`src/rtl/timer_clk_prescaler.sv`:
```
// ---------------------------------------------------------------------------
// timer_clk_prescaler
//
// Derives the timer counter clock from pclk. The block has two modes:
//   - power-of-two: P = 2 << clk_sel
//   - linear:       P = div_val, where 0 and 1 are clamped to 2
// clk_cnt is high for floor(P/2) cycles of each period and low for the rest.
// pos_clk_int and neg_clk_int are one-cycle strobes. They are high in the
// cycle in which clk_cnt rises or falls.
//
// Configuration is first captured into a shadow copy. The shadow is moved
// into the active copy only at a period boundary, or at any edge while the
// prescaler is idle, so a period in progress is never cut short.
//
// Optional feature (macro TIMER_CLK_PRESCALER_HALT_EN):
//   Adds the input dbg_halt. While it is high and the prescaler is running,
//   the phase, clk_cnt and any pending configuration apply all freeze.
//
// Parameters:
//   CNT_W  width of the phase counter and of div_val (needs CNT_W >= 2**SEL_W+1)
//   SEL_W  width of clk_sel
//
// Ports:
//   pclk         system clock; all logic runs on its rising edge
//   preset       synchronous active-high reset
//   en           run enable
//   cfg_upd      one-cycle strobe that captures mode/clk_sel/div_val
//   mode         0 = power-of-two, 1 = linear
//   clk_sel      power-of-two exponent minus 1
//   div_val      linear period, in pclk cycles
//   dbg_halt     (optional) freezes the running prescaler
//   clk_cnt      divided clock (registered)
//   pos_clk_int  strobe in the cycle clk_cnt rises
//   neg_clk_int  strobe in the cycle clk_cnt falls
//   cur_period   active period P
// ---------------------------------------------------------------------------
module timer_clk_prescaler #(
    parameter int CNT_W = 16,
    parameter int SEL_W = 3
) (
    input  logic             pclk,
    input  logic             preset,
    input  logic             en,
    input  logic             cfg_upd,
    input  logic             mode,
    input  logic [SEL_W-1:0] clk_sel,
    input  logic [CNT_W-1:0] div_val,
`ifdef TIMER_CLK_PRESCALER_HALT_EN
    input  logic             dbg_halt,
`endif
    output logic             clk_cnt,
    output logic             pos_clk_int,
    output logic             neg_clk_int,
    output logic [CNT_W-1:0] cur_period
);

    // Resolve a configuration tuple into its period in pclk cycles.
    function automatic logic [CNT_W-1:0] period_of(
        input logic             m,
        input logic [SEL_W-1:0] s,
        input logic [CNT_W-1:0] d
    );
        if (m) begin
            period_of = (d < CNT_W'(2)) ? CNT_W'(2) : d;
        end else begin
            period_of = CNT_W'(2) << s;
        end
    endfunction

    // Running state
    logic             run_q,     run_d;
    logic [CNT_W-1:0] phase_q,   phase_d;
    logic             clk_q,     clk_d;
    logic             pos_q,     pos_d;
    logic             neg_q,     neg_d;

    // Shadow configuration and active period
    logic             sh_mode_q, sh_mode_d;
    logic [SEL_W-1:0] sh_sel_q,  sh_sel_d;
    logic [CNT_W-1:0] sh_div_q,  sh_div_d;
    logic             pend_q,    pend_d;
    logic [CNT_W-1:0] period_q,  period_d;

    logic             halt;
    logic             load_ok;     // this edge is an allowed point to switch config
    logic             apply;
    logic [CNT_W-1:0] half;
    logic [CNT_W-1:0] phase_n;

`ifdef TIMER_CLK_PRESCALER_HALT_EN
    assign halt = dbg_halt;
`else
    assign halt = 1'b0;
`endif

    assign half    = period_q >> 1;
    assign phase_n = (phase_q == period_q - CNT_W'(1)) ? '0 : phase_q + CNT_W'(1);

    always_comb begin
        run_d   = run_q;
        phase_d = phase_q;
        clk_d   = clk_q;
        pos_d   = 1'b0;
        neg_d   = 1'b0;
        load_ok = 1'b0;
        if (!en) begin
            // Stop: emit a falling strobe only when the clock was high.
            run_d   = 1'b0;
            phase_d = '0;
            clk_d   = 1'b0;
            neg_d   = clk_q;
            load_ok = !run_q;
        end else if (!run_q) begin
            // Start: the first rising edge comes straight away.
            run_d   = 1'b1;
            phase_d = '0;
            clk_d   = 1'b1;
            pos_d   = 1'b1;
            load_ok = 1'b1;
        end else if (halt) begin
            // Frozen: hold the state, and keep both strobes low.
            load_ok = 1'b0;
        end else begin
            phase_d = phase_n;
            // At a wrap phase_n is 0, which is below any half (half >= 1),
            // so the old half is safe to use even if the period changes here.
            clk_d   = (phase_n < half);
            pos_d   = (phase_n == '0);
            neg_d   = (phase_n == half);
            load_ok = (phase_n == '0);
        end
    end

    // The apply uses the pend/shadow values from before this edge. A cfg_upd
    // in the same cycle as a wrap therefore waits for the following wrap.
    assign apply = load_ok && pend_q;

    always_comb begin
        sh_mode_d = sh_mode_q;
        sh_sel_d  = sh_sel_q;
        sh_div_d  = sh_div_q;
        pend_d    = pend_q;
        period_d  = period_q;
        if (apply) begin
            period_d = period_of(sh_mode_q, sh_sel_q, sh_div_q);
            pend_d   = 1'b0;
        end
        if (cfg_upd) begin
            sh_mode_d = mode;
            sh_sel_d  = clk_sel;
            sh_div_d  = div_val;
            pend_d    = 1'b1;
        end
    end

    always_ff @(posedge pclk) begin
        if (preset) begin
            run_q     <= 1'b0;
            phase_q   <= '0;
            clk_q     <= 1'b0;
            pos_q     <= 1'b0;
            neg_q     <= 1'b0;
            sh_mode_q <= 1'b0;
            sh_sel_q  <= '0;
            sh_div_q  <= '0;
            pend_q    <= 1'b0;
            period_q  <= CNT_W'(2);
        end else begin
            run_q     <= run_d;
            phase_q   <= phase_d;
            clk_q     <= clk_d;
            pos_q     <= pos_d;
            neg_q     <= neg_d;
            sh_mode_q <= sh_mode_d;
            sh_sel_q  <= sh_sel_d;
            sh_div_q  <= sh_div_d;
            pend_q    <= pend_d;
            period_q  <= period_d;
        end
    end

    assign clk_cnt     = clk_q;
    assign pos_clk_int = pos_q;
    assign neg_clk_int = neg_q;
    assign cur_period  = period_q;

endmodule

```
`config.mk`:
```
export PLATFORM = asap7
export DESIGN_NAME = timer_clk_prescaler
export DESIGN_NICKNAME = d
export VERILOG_FILES = /design/src/rtl/timer_clk_prescaler.sv
export SDC_FILE = /design/constraint.sdc
export NUM_CORES = 1
export LEC_CHECK = 0
export BUFFER_PORTS_ARGS = -buffer_cell BUFx2_ASAP7_75t_R
export CAP_MARGIN = 15
export CORE_MARGIN = 3
export CORE_UTILIZATION = 60
export CORNER = WC
export DETAILED_ROUTE_END_ITERATION = 10
export HOLD_SLACK_MARGIN = 8.0
export PLACE_DENSITY = 0.8
export SETUP_SLACK_MARGIN = 50.0
export SLEW_MARGIN = 10
export SYNTH_ARGS = -nofsm -noshare
export SYNTH_HDL_FRONTEND = slang
export SYNTH_SLANG_ARGS = --single-unit
```
`constraint.sdc`:
```
# times in ps, capacitances in fF
create_clock -name pclk -period 1020 [get_ports pclk]
set_input_delay 204 -clock pclk [delete_from_list [all_inputs] [get_ports pclk]]
set_output_delay 204 -clock pclk [all_outputs]
set_load 0.5 [all_outputs]
```
== After elaboration in Yosys (flattened, before gate mapping) ==
Index checks and enable logic that the tools add are counted.

* Add/sub/neg operators: 2
* Magnitude comparators: 2
* Eq/ne operators: 2
* Shift operators: 1
* Muxes and demuxes: 11
* Bitwise operators: 2
* Reductions and logical operators: 6

{| class="wikitable"
|+ Operators with widths
! operator !! number
|-
| 16-bit 2-to-1 mux || 3
|-
| 16-bit by 1-bit adder with 16-bit output, second input constant || 1
|-
| 16-bit by 15-bit equality test with 1-bit output || 1
|-
| 16-bit equality test || 1
|-
| 16-bit zero test || 1
|-
| 16-bit by 15-bit < comparator with 1-bit output || 1
|-
| 16-bit by 2-bit < comparator with 1-bit output, second input constant || 1
|-
| 2-bit by 3-bit left shift with 16-bit output, first input constant || 1
|-
| 16-bit by 1-bit subtractor with 16-bit output, second input constant || 1
|-
| 1-bit 2-to-1 mux || 8
|-
| 3-bit OR reduction || 1
|-
| 1-bit NOT || 2
|-
| 2-bit nonzero test || 1
|-
| 2-bit OR reduction || 1
|-
| 1-bit logical AND || 1
|-
| 1-bit zero test || 1
|}

* Register bits after elaboration: 57
* Input port bits: 24
* Output and inout port bits: 19
* Logic and storage cells: 36

== Depth between registers and ports, before layout ==
Gate-level depths: netlist of run 1.

* Depth in word-level cells: 9
* Depth in mapped cells: 16
* Depth with buffers taken out: 11

== Least setup slack after synthesis of run 1 ==
Ideal clock, no wire load.

* Path kind: register to register
* Start: register period_q[2], in the netlist cur_period[2]
* End: register neg_q, in the netlist neg_clk_int
* Setup time: 28.2 ps
* Data arrival time: 704.1 ps
* Required time: 991.8 ps
* Setup slack: 287.6 ps
* Stages on the path, launching flop included: 16
* Cells stage by stage: DFFHQNx1 -> BUFx6f -> AND3x1 -> BUFx3 -> AND2x2 -> XNOR2x2 -> OA211x2 -> OR5x1 -> BUFx3 -> OR2x6 -> BUFx12f -> OA211x2 -> OAI21x1 -> AND5x2 -> AND4x1 -> OA21x2

* Cells in the longest elaborated chain, start to end: 6

{| class="wikitable"
|+ RTL lines
! item !! line !! RTL
|-
| from (decl) || 82 || <nowiki>logic [CNT_W-1:0] period_q, period_d;</nowiki>
|-
| from (signal assigned) || 178 || <nowiki>period_q <= period_d;</nowiki>
|-
| 16-bit by 1-bit subtractor with 16-bit output || 97 || <nowiki>assign phase_n = (phase_q == period_q - CNT_W'(1)) ? '0 : phase_q + CNT_W'(1);</nowiki>
|-
| 16-bit equality test || 97 ||
|-
| 16-bit 2-to-1 mux || 97 ||
|-
| 16-bit by 15-bit equality test with 1-bit output (*) || 129 || <nowiki>neg_d = (phase_n == half);</nowiki>
|-
| 1-bit 2-to-1 mux (*) || 113 || <nowiki>end else if (!run_q) begin</nowiki>
|-
| 1-bit 2-to-1 mux (*) || 106 || <nowiki>if (!en) begin</nowiki>
|-
| to (signal assigned) || 173 || <nowiki>neg_q <= neg_d;</nowiki>
|-
| to (decl) || 75 || <nowiki>logic neg_q, neg_d;</nowiki>
|}

Mark *: on every way between the ends. The rest lies on a longest branch, timed or not.
A chain may end at the register's enable or synchronous reset.

== Worst setup path after layout of run 1 ==
* Start: register period_q[1], in the netlist cur_period[1]
* End: register period_q[14], in the netlist cur_period[14]

* Cells in the longest elaborated chain, start to end: 7

{| class="wikitable"
|+ RTL lines
! item !! line !! RTL
|-
| 16-bit by 1-bit subtractor with 16-bit output || 97 ||
|-
| 16-bit equality test || 97 ||
|-
| 16-bit 2-to-1 mux || 97 ||
|-
| 16-bit zero test || 130 || <nowiki>load_ok = (phase_n == '0);</nowiki>
|-
| 1-bit 2-to-1 mux || 113 ||
|-
| 1-bit 2-to-1 mux || 106 ||
|-
| 1-bit logical AND || 136 || <nowiki>assign apply = load_ok && pend_q;</nowiki>
|}

Every way passes these cells.

==> impl_results.md, run 1 <==
* Status: finished clean
* Compound-gate portion of the synthesized area at 24.7%
* DR vias at 4,299
* Hold Vio Cnt, Final at 0
* DRC errors left at 0
* First-pass GRT wire length at 1840 um
* Largest family of logic cells by synthesized area: simple AND/OR/NAND/NOR gates
* Clock root buffer: BUFx2
* Post-Syn Area at 59.4 sq um
* CP endpoint kind: register
* RePlAce Congestion at 0.616
* Simple-gate portion of the synthesized area at 27.4%
* Adder-Cell Fraction of Synth Area at 0.221%
* Reg2reg start: cur_period[1]$_SDFFE_PP1P_
* Most frequent cells in the layout: DFFHQNx1 (57), BUFx2 (52), INVx1 (43), NAND2x1 (39), AO21x1 (35)
* Lkg Pwr at 817 nW
* Pwr Density at 2090 nW/um^2
* Most common cell after layout, fill and taps aside: DFFHQNx1
* Core Rows at 35
* Critical hold path startpoint: sh_div_q[0]$_SDFFE_PP0P_
* Wire per inst at 2.07 um
* RSZ-0062 raised after global routing: false
* H-tree depth at 3
* Tmin final at 850 ps
* Fill count at 531
* Hold/Removal Path Class: register to register
* CTS max path bufs at 2
* Sequential fraction of the synthesis area at 28.0%
* M4 WL post-DR at 144 um
* Die height at 15.9 um
* Skew-Pair Late Insertion Delay at 97 ps
* WL final at 1170 um
* Non-Filler Instances at 563
* Mapped Nets at 517
* Async SR Flop Fraction at 0%
* M3 WL at 578 um
* WL M2 at 414 um
* Peak VDD IR at 1.01 mV
* Type of origin of the critical path: register
* Port Buffers at 42
* Crit path kind: register to register
* Gr ovfl total at 0
* Setup tns final at 0 ps
* Area delta synth->final at 3.83%
* Routed vias/inst at 7.64
* Netlist cell types at 41
* Critical path origin: cur_period[1]$_SDFFE_PP1P_
* Slew Limit Headroom at 23.9%
* Max frequency at 1.18 GHz
* Pins Over Slew Limit at 0
* Drt initial violations at 230
* Die Area at 254 sq um
* Top FF cell, synth: DFFHQNx1
* I/O Pins at 43
* Initial Util at 63.6%
* Final-report setup violation count at 0
* Post-synthesis xor/xnor area fraction at 7.86%
* Fraction of layout cells with a size suffix above 1 at 36.1%
* Post_cts resized at 0
* Clock slew at reported path FFs at 58 ps
* Mean Syn Cell Area at 0.120 sq um
* Syn Inst Count at 493
* Slew @ Worst Pin at 244 ps
* Hold_buf cts at 0
* Cell count after placement at 547
* Vias in the first global route at 3,813
* Setup Fix Bufs, Post-CTS at 0
* Antenna Cells at 0
* Pin count of the biggest net entering global routing at 42
* HPWL after detailed placement at 901 um
* Nets at 512
* Worst Path Max Fanout at 24
* First drt pass iteration count at 4
* Global-route total usage across every layer at 5.49%
* TritonCTS Buffers at 9
* Worst Path Required at 1088 ps
* Post-route ant nets at 0
* Final period util at 83.3%
* Post-synthesis register bit count at 57
* MaxCap Viol Count at 0
* Yosys warning count at 1
* Clock sinks at 57
* CTS tree: built
* Clock Skew at 11.1 ps
* Arrival time at the worst endpoint at 918 ps
* Die X at 15.9 um
* Core Region at 93.4 sq um
[flip-flops by register name, indices dropped and copies added, names as in the netlist, 3 cells and up]
| name | flops |
|---|---|
| phase_q | 16 |
| sh_div_q | 16 |
| cur_period | 16 |
| sh_sel_q | 3 |
[worst max-delay path, stage by stage, from the launching register on]
cell and delay (ps):
DFFHQNx1 138, AND3x1 102, AND2x2 57, XNOR2x2 56, OA211x2 47, OR5x1 100
OR2x6 73, NAND2x1 36, AO21x2 64, NAND2x2 56, OR3x1 59, AOI21x1 20
[worst paths after layout]
path              slack [ps]                           to  depth (start not counted)
setup / recovery         170  cur_period[14]$_SDFFE_PP0P_                         11
hold / removal            94   cur_period[0]$_SDFFE_PP0P_                          2
setup reg to reg         170  cur_period[14]$_SDFFE_PP0P_                         11
hold reg to reg           94   cur_period[0]$_SDFFE_PP0P_                          2
[cell type report]
class | instances | area, sq um | area share [%]
Clock inverter | 3 | 0.292 | 0.473
Clock buffer | 13 | 1.81 | 2.93
Tap cell | 70 | 2.04 | 3.31
Multi-Input combinational cell | 332 | 35.8 | 58.0
Timing Repair Buffer | 42 | 3.06 | 4.97
Inverter | 46 | 2.06 | 3.34
Sequential cell | 57 | 16.6 | 27.0
[metrics by stage]
step,util (%),power (mW),hold WS (ps),cell area [sq um],setup slack (ps)
global route,66.0,0.132,101,61.6,152
floorplan,-,0.0802,94.8,59.4,288
detailed placement,63.7,0.0813,100,59.5,201
CTS,66.0,0.129,93.4,61.6,185
global placement,63.7,0.0810,96.7,59.5,217
finish,66.0,0.129,93.9,61.6,170
[power breakdown]
group	switching, mW	internal [mW]	total (mW)	leakage, nW
combinational	0.00951	0.0111	0.0213	625
clock	0.0217	0.0277	0.0495	38.4
sequential	0.00364	0.0542	0.0580	154
[logic make-up (layout without fill, tap and decap cells)]
| family | count (synthesis) | in the layout |
|---|---|---|
| adders and majority gates | 1 | 1 |
| buffers and inverters | 104 | 104 |
| DFF | 57 | 57 |
| AOI/OAI and AO/OA | 128 | 128 |
| and+or+nand+nor | 174 | 174 |
| xor gates and xnor gates | 29 | 29 |
[cell usage after synthesis, types with 6 or more instances]
cell | instances | area [sq um]
OA211x2 | 34 | 3.97
BUFx2 | 43 | 3.13
AOI211x1 | 8 | 1.40
AND3x1 | 26 | 2.27
XNOR2x2 | 18 | 2.89
XOR2x2 | 10 | 1.60
NAND2x1 | 39 | 3.41
INVx1 | 44 | 1.92
AO32x1 | 7 | 0.816
OAI21x1 | 9 | 1.05
AND4x1 | 15 | 1.53
DFFHQNx1 | 57 | 16.6
AND5x1 | 7 | 0.816
AOI21x1 | 12 | 1.40
AO21x1 | 35 | 3.06
NOR2x1 | 9 | 0.787
OR4x1 | 6 | 0.612
OA21x2 | 11 | 1.12
BUFx3 | 8 | 0.700
AND2x2 | 29 | 2.54
OR2x2 | 6 | 0.525
OR3x1 | 29 | 2.54
[layer usage]
| layer | global-route usage (%) | vias up | part of all wire (%) |
|---|---|---|---|
| M1 | - | 1699 | - |
| M2 | 11.1 | 2282 | 35 |
| M3 | 11.1 | 276 | 50 |
| M4 | 3.10 | 42 | 12 |
| M5 | 1.27 | 0 | 2.4 |
| M6 | 0 | 0 | 0 |
| M7 | 0 | - | 0 |
Power figures use the tool's default switching activity.
==> run 2: changes to the inputs <==
--- a/config.mk
+++ b/config.mk
@@ -5,14 +5,15 @@
 export SDC_FILE = /design/constraint.sdc
 export NUM_CORES = 1
 export LEC_CHECK = 0
+export ABC_AREA = 1
 export BUFFER_PORTS_ARGS = -buffer_cell BUFx2_ASAP7_75t_R
 export CAP_MARGIN = 15
 export CORE_MARGIN = 3
-export CORE_UTILIZATION = 60
+export CORE_UTILIZATION = 55
 export CORNER = WC
 export DETAILED_ROUTE_END_ITERATION = 10
 export HOLD_SLACK_MARGIN = 8.0
-export PLACE_DENSITY = 0.8
+export PLACE_DENSITY = 0.77
 export SETUP_SLACK_MARGIN = 50.0
 export SLEW_MARGIN = 10
 export SYNTH_ARGS = -nofsm -noshare
==> constraint.sdc (replaced) <==
# times in ps, capacitances in fF
create_clock -name pclk -period 750 [get_ports pclk]
set_input_delay 150 -clock pclk [delete_from_list [all_inputs] [get_ports pclk]]
set_output_delay 150 -clock pclk [all_outputs]
set_load 0.5 [all_outputs]
==> impl_results.md, run 2 <==
* Worst Path Max Fanout at 11 (-54%)
* Vias in the first global route at 3,904 (+2.4%)
* Pins Over Slew Limit at 0 (unchanged)
* Initial Util at 56.5% (-7.0 points)
* Final core occ at 62.5% (-3.5 points)
* Simple-gate portion of the synthesized area at 29.6% (+2.2 points)
* Hold/Removal Path Class: primary input to register
* Critical path's largest stage delay at 99 ps (-39 ps)
* Worst setup margin at 70.9 ps (-99.0 ps)
* Cell count after placement at 594 (+8.6%)
* CP endpoint kind: register
* H-tree depth at 3 (unchanged)
* Most frequent cells in the layout: INVx1 (71), BUFx2 (70), DFFHQNx1 (57), NAND2x1 (51), OA21x2 (46)
* Slew Limit Headroom at 43.7% (+20 points)
* Final period util at 90.5% (+7.2 points)
* Lkg Pwr at 825 nW (+0.89%)
* Most frequent cell after synthesis: INVx1
* Post-route ant nets at 0 (unchanged)
* Post-synthesis register bit count at 57 (unchanged)
* Compound-gate portion of the synthesized area at 23.4% (-1.4 points)
* Netlist cell types at 29 (-29%)
* Die Area at 273 sq um (+7.2%)
* Worst Path Required at 820 ps (-268 ps)
* Hold_buf cts at 0 (unchanged)
* Async SR Flop Fraction at 0% (unchanged)
* Core Rows at 38 (+8.6%)
* Total power at 191 uW (+49%)
* Nets at 565 (+10%)
* RePlAce Congestion at 0.574 (-6.8%)
* Fraction of layout cells with a size suffix above 1 at 37.0% (+0.89 points)
* Status: finished clean
* Die height at 16.5 um (+3.5%)
* Clock slew at reported path FFs at 49 ps (-9 ps)
* Arrival time at the worst endpoint at 749 ps (-169 ps)
* Mean Syn Cell Area at 0.123 sq um (+1.9%)
* Die X at 16.5 um (+3.5%)
* Most common cell after layout, fill and taps aside: INVx1
* Pwr Density at 2850 nW/um^2 (+36%)
* First-pass GRT wire length at 1830 um (-0.11%)
* Tmin final at 679 ps (-171 ps)
* WL final at 1160 um (-0.60%)
* Routed vias/inst at 6.56 (-14%)
* Setup WS pre-CTS at 56.3 ps (-145 ps)
* DR vias at 4,080 (-5.1%)
* Crit path top cell by count: NAND2x1
* Synth area leader: DFFHQNx1
* Core Region at 107 sq um (+15%)
* Reg2reg start: cur_period[0]$_SDFFE_PP0P_
* Dominant cells by area after synthesis: DFFHQNx1 (27%), XOR2x2 (8.2%), OA21x2 (7.7%), NAND2x1 (7.3%), OAI21x1 (6.3%)
* Top-area cell type share of the netlist area at 27.4% (-0.65 points)
* Clock Skew at 9.56 ps (-1.52 ps)
* Clock sinks at 57 (unchanged)
* Crit-path cells: NAND2x2, NOR2x2, NAND2x2, NOR2x2, NAND2x1, NAND2x1, NAND2x1, NOR2x2, NAND3x2, BUFx2, AO21x1, NAND3x1, NOR2x1, NAND2x1, INVx1, NAND2x1, AOI21x1
* CTS tree: built
* HPWL after detailed placement at 968 um (+7.4%)
* Sequential fraction of the synthesis area at 27.4% (-0.65 points)
* Post-synthesis xor/xnor area fraction at 10.0% (+2.2 points)
* Post_cts resized at 0 (unchanged)
* Hold Vio Cnt, Final at 0 (unchanged)
* Critical path origin: cur_period[0]$_SDFFE_PP0P_
* Final-report setup violation count at 0 (unchanged)
* MaxCap Viol Count at 0 (unchanged)
* Post-Syn Area at 60.8 sq um (+2.4%)
* Slew @ Worst Pin at 180 ps (-63.6 ps)
* Yosys warning count at 1 (unchanged)
* Clock root buffer: BUFx2
* Setup tns final at 0 ps (unchanged)
* Non-Filler Instances at 622 (+10%)
* Commonest cells post-synth: INVx1 (71), DFFHQNx1 (57), NAND2x1 (51)
* Max frequency at 1.47 GHz (+25%)
* Peak VDD IR at 0.965 mV (-4.1%)
* DRC errors left at 0 (unchanged)
* Drt initial violations at 109 (-53%)
* TritonCTS Buffers at 9 (unchanged)
* Port Buffers at 42 (unchanged)
* CTS max path bufs at 2 (unchanged)
* Critical hold path startpoint: mode
* Largest family of logic cells by synthesized area: simple AND/OR/NAND/NOR gates
* Wire per inst at 1.86 um (-10%)
* Adder-Cell Fraction of Synth Area at 0% (-0.22 points)
* Type of origin of the critical path: register
* RSZ-0062 raised after global routing: true
* I/O Pins at 43 (unchanged)
* Slowest CP cell: DFFHQNx1
* Mapped Nets at 519 (+0.39%)
* Antenna Cells at 0 (unchanged)
* Top FF cell, synth: DFFHQNx1
* Area delta synth->final at 10.6%
* Crit path kind: register to register
* Skew-Pair Late Insertion Delay at 94 ps (-2 ps)
* Gr ovfl total at 0 (unchanged)
* First drt pass iteration count at 4 (unchanged)
* Syn Inst Count at 495 (+0.41%)
* Pin count of the biggest net entering global routing at 28 (-33%)
* Fill count at 558 (+5.1%)
* Global-route total usage across every layer at 5.19% (-0.30 points)
[run 2: changes by cell type in the layout (fill, tap and decap cells not counted), moves of 26 or more]
cell,previous run,this run
OA211x2,34,8
INVx1,43,71
OR3x1,29,2
OA21x2,11,46
NOR2x1,9,42
AO21x1,35,7
[run 2: final cells by class]
cell class / count / area [sq um] / area share (%)
repair buffers: 63 / 4.64 / 6.90
flip-flops and latches: 57 / 16.6 / 24.7
multi-input cells: 333 / 38.3 / 57.0
clock inverters: 2 / 0.146 / 0.217
inverters: 77 / 3.48 / 5.19
clock buffers: 14 / 1.78 / 2.65
well taps: 76 / 2.22 / 3.30
[run 2: logic make-up (layout without fill, tap and decap cells)]
kind of cell	after synthesis	after routing
DFF	57	57
and+or+nand+nor	170	170
xor gates and xnor gates	38	38
AOI/OAI and AO/OA	125	125
buffers and inverters	105	156
[run 2: power by group]
| part | switching [mW] | internal [mW] | total [mW] |
|---|---|---|---|
| Combinational | 0.0287 | 0.0218 | 0.0511 |
| Clock | 0.0268 | 0.0348 | 0.0616 |
| Sequential | 0.00374 | 0.0745 | 0.0784 |
[run 2: final timing paths]
| check | endpoint | slack [ps] | cells past startpoint |
|---|---|---|---|
| min | sh_mode_q$_SDFFE_PP0P_ | 85 | 2 |
| max reg2reg | neg_clk_int$_SDFF_PP0_ | 71 | 17 |
| max | neg_clk_int$_SDFF_PP0_ | 71 | 17 |
| min reg2reg | cur_period[14]$_SDFFE_PP0P_ | 107 | 1 |
[run 2: metrics by stage]
stage	cell area (sq um)	hold WS, ps
2_1_floorplan	60.8	92.9
3_3_place_gp	64.3	105
3_5_place_dp	64.3	106
4_1_cts	66.4	81.7
5_1_grt	67.2	75.2
6_report	67.2	84.6
[run 2: repair_timing]
item,CTS,global route
setup buffers,2,10
setup endpoints to repair,7,10
pin swaps,0,2
[run 2: layer usage]
metal	vias to the layer above	global-route usage [%]	wire length, um
M7	-	0	0
M1	1690	-	-
M4	34	3.27	138
M2	2184	9.66	398
M6	0	0	0
M5	0	0.945	22
M3	172	11.2	600
[run 2: worst max-delay path, delay by kind of cell, from the launching register on]
family                 cells  cell delay [ps]
AO/OA/AOI/OAI              2               52
buffers and inverters      2               69
flip-flops                 1               99
AND/OR/NAND/NOR           13              431
==> run 3: changes to the inputs <==
--- a/config.mk
+++ b/config.mk
@@ -8,8 +8,10 @@
 export ABC_AREA = 1
 export BUFFER_PORTS_ARGS = -buffer_cell BUFx2_ASAP7_75t_R
 export CAP_MARGIN = 15
+export CELL_PAD_IN_SITES_DETAIL_PLACEMENT = 1
+export CELL_PAD_IN_SITES_GLOBAL_PLACEMENT = 1
 export CORE_MARGIN = 3
-export CORE_UTILIZATION = 55
+export CORE_UTILIZATION = 43
 export CORNER = WC
 export DETAILED_ROUTE_END_ITERATION = 10
 export HOLD_SLACK_MARGIN = 8.0
==> impl_results.md, run 3 (same netlist as run 2, synthesis figures left out) <==
* Clock root buffer: BUFx4
* DRC errors left at 0 (unchanged)
* CP endpoint kind: register
* Most frequent cells in the layout: INVx1 (71), BUFx2 (62), DFFHQNx1 (56), NAND2x1 (51), OA21x2 (46)
* First-pass GRT wire length at 2020 um (+10%)
* Initial Util at 44.2% (-12 points)
* R2R cell count at 17 (unchanged)
* First drt pass iteration count at 2 (-2)
* M3 WL at 656 um (+9.3%)
* Core Rows at 43 (+13%)
* WP buf/inv at 1 (-1)
* Hold Vio Cnt, Final at 0 (unchanged)
* Peak VDD IR at 1.02 mV (+5.6%)
* M4 WL post-DR at 130 um (-5.8%)
* H-tree depth at 3 (unchanged)
* I/O Pins at 43 (unchanged)
* Post-route ant nets at 0 (unchanged)
* Slowest CP cell: DFFHQNx1
* Multi-input combinational cell area at 38.3 sq um (unchanged)
* Area delta synth->final at 11.2%
* Crit path max-delay family: simple AND/OR/NAND/NOR gates
* Type of origin of the critical path: register
* Hold-critical path depth at 2 (unchanged)
* Worst setup margin at 77.1 ps (+6.22 ps)
* WL M2 at 477 um (+20%)
* Die height at 17.9 um (+8.3%)
* Reg area at 16.6 sq um (about the same)
* Max frequency at 1.49 GHz (+0.92%)
* Vias in the first global route at 4,034 (+3.3%)
* Final-report setup violation count at 0 (unchanged)
* HPWL after detailed placement at 1070 um (+11%)
* TritonCTS Buffers at 9 (unchanged)
* RePlAce Congestion at 0.546 (-4.9%)
* Reg2reg setup slack at 77 ps (+6 ps)
* Hold Path Sink: sh_div_q[8]$_SDFFE_PP0P_
* Pin count of the biggest net entering global routing at 30 (+7.1%)
* Slew @ Worst Pin at 175 ps (-4.66 ps)
* Nets at 565 (unchanged)
* Port Buffers at 42 (unchanged)
* Clock slew at reported path FFs at 33 ps (-15 ps)
* Reg2reg start: cur_period[3]$_SDFFE_PP0P_
* RSZ-0062 raised after global routing: true
* Reg-to-Reg End: neg_clk_int$_SDFF_PP0_
* Fill count at 957 (+72%)
* Wire per inst at 2.04 um (+9.3%)
* Pwr Density at 2880 nW/um^2 (+1.2%)
* Setup tns final at 0 ps (unchanged)
* Tmin final at 673 ps (-6.22 ps)
* Lkg Pwr at 828 nW (+0.43%)
* CTS tree: built
* Critical hold path startpoint: div_val[8]
* Global-route total usage across every layer at 4.91% (-0.28 points)
* Most common cell after layout, fill and taps aside: INVx1
* CTS max path bufs at 2 (unchanged)
* Clock Skew at 7.44 ps (-2.12 ps)
* Clock sinks at 57 (unchanged)
* Antenna Cells at 0 (unchanged)
* MaxCap Viol Count at 0 (unchanged)
* Fraction of layout cells with a size suffix above 1 at 37.2% (+0.18 points)
* Setup WS pre-CTS at 46.5 ps (-9.75 ps)
* Gr ovfl total at 0 (unchanged)
* DR vias at 4,092 (+0.29%)
* Slew Limit Headroom at 45.2% (+1.5 points)
* Critical path's largest stage delay at 102 ps (+3 ps)
* Die X at 17.9 um (+8.3%)
* Skew-Pair Late Insertion Delay at 92 ps (-2 ps)
* Final period util at 89.7% (-0.83 points)
* Status: finished clean
* Crit-path cells: NAND2x2, NOR2x2, NAND2x2, NOR2x2, NAND2x1, NAND2x1, NAND2x1, NOR2x2, NAND2x2, OAI21x1, XOR2x2, NAND2x2, INVx1, NAND3x1, NOR2x1, NAND2x1, AOI21x1
* Drt initial violations at 78 (-28%)
* Hold/Removal Path Class: primary input to register
* Arrival time at the worst endpoint at 741 ps (-8 ps)
* Worst Path Max Fanout at 8 (-3)
* Core Region at 137 sq um (+28%)
* Hold_buf cts at 0 (unchanged)
* WL final at 1290 um (+11%)
* Die Area at 320 sq um (+17%)
* Worst Path Required at 818 ps (-2 ps)
* Routed vias/inst at 6.47 (-1.3%)
* Crit path kind: register to register
* Pins Over Slew Limit at 0 (unchanged)
[run 3: changes by cell type in the layout (fill, tap and decap cells not counted), moves of 2 or more]
cell / delta
BUFx4: +9
BUFx10: -2
BUFx2: -8
BUFx3: -2
[run 3: cell type report]
| class | instances | area share, % |
|---|---|---|
| Clock buffer | 13 | 2.59 |
| Clock inverter | 3 | 0.324 |
| Inverter | 77 | 5.16 |
| Multi-Input combinational cell | 333 | 56.7 |
| Sequential cell | 57 | 24.6 |
| Tap cell | 86 | 3.71 |
| Timing Repair Buffer | 63 | 6.93 |
[run 3: worst max path at each step]
stage / start / to / slack [ps] / cells after the start
after floorplan: cur_period[1]$_SDFFE_PP1P_ / cur_period[2]$_SDFFE_PP0P_ / 104 / 17
after global placement: cur_period[4]$_SDFFE_PP0P_ / neg_clk_int$_SDFF_PP0_ / 61 / 17
after detailed placement: cur_period[4]$_SDFFE_PP0P_ / neg_clk_int$_SDFF_PP0_ / 47 / 17
after CTS: cur_period[0]$_SDFFE_PP0P_ / neg_clk_int$_SDFF_PP0_ / 57 / 17
after global routing: cur_period[3]$_SDFFE_PP0P_ / neg_clk_int$_SDFF_PP0_ / 45 / 17
final: cur_period[3]$_SDFFE_PP0P_ / neg_clk_int$_SDFF_PP0_ / 77 / 17
[run 3: what timing repair did]
action                     CTS  global route
setup buffers                1            11
gates cloned                 0             0
resized for setup            0             1
pin swaps                    0             3
setup endpoints to repair    2            18
[run 3: per-stage QoR]
stage               std cells  hold WS (ps)  power (mW)  area (sq um)  util (%)
floorplan                 495          92.9       0.125          60.8         -
global placement          604           103       0.132          64.6      47.1
detailed placement        604           101       0.133          64.6      47.1
CTS                       621          87.9       0.195          66.7      48.6
global route              632          84.4       0.201          67.6      49.2
finish                    632          90.3       0.195          67.6      49.2
[run 3: worst reg2reg max path, stage by stage, from the launching register on]
cell and delay [ps]:
DFFHQNx1 102, NAND2x2 45, NOR2x2 43, NAND2x2 49, NOR2x2 29, NAND2x1 25
NAND2x1 21, NAND2x1 32, NOR2x2 32, NAND2x2 50, OAI21x1 45, XOR2x2 64
NAND2x2 16, INVx1 19, NAND3x1 20, NOR2x1 22, NAND2x1 17, AOI21x1 18
[run 3: layer usage]
metal / up-vias / share of wire [%] / global-route usage [%]
M1: 1690 / - / -
M2: 2228 / 37 / 9.29
M3: 133 / 51 / 10.4
M4: 39 / 10 / 3.10
M5: 2 / 1.7 / 0.935
M6: 0 / 0.078 / 0
M7: - / 0 / 0
[run 3: where the power goes]
part           total [mW]  leakage [nW]  internal, mW  switching (mW)
registers          0.0789           156        0.0749         0.00384
clock network      0.0637          35.0        0.0358          0.0278
logic              0.0521           637        0.0222          0.0292
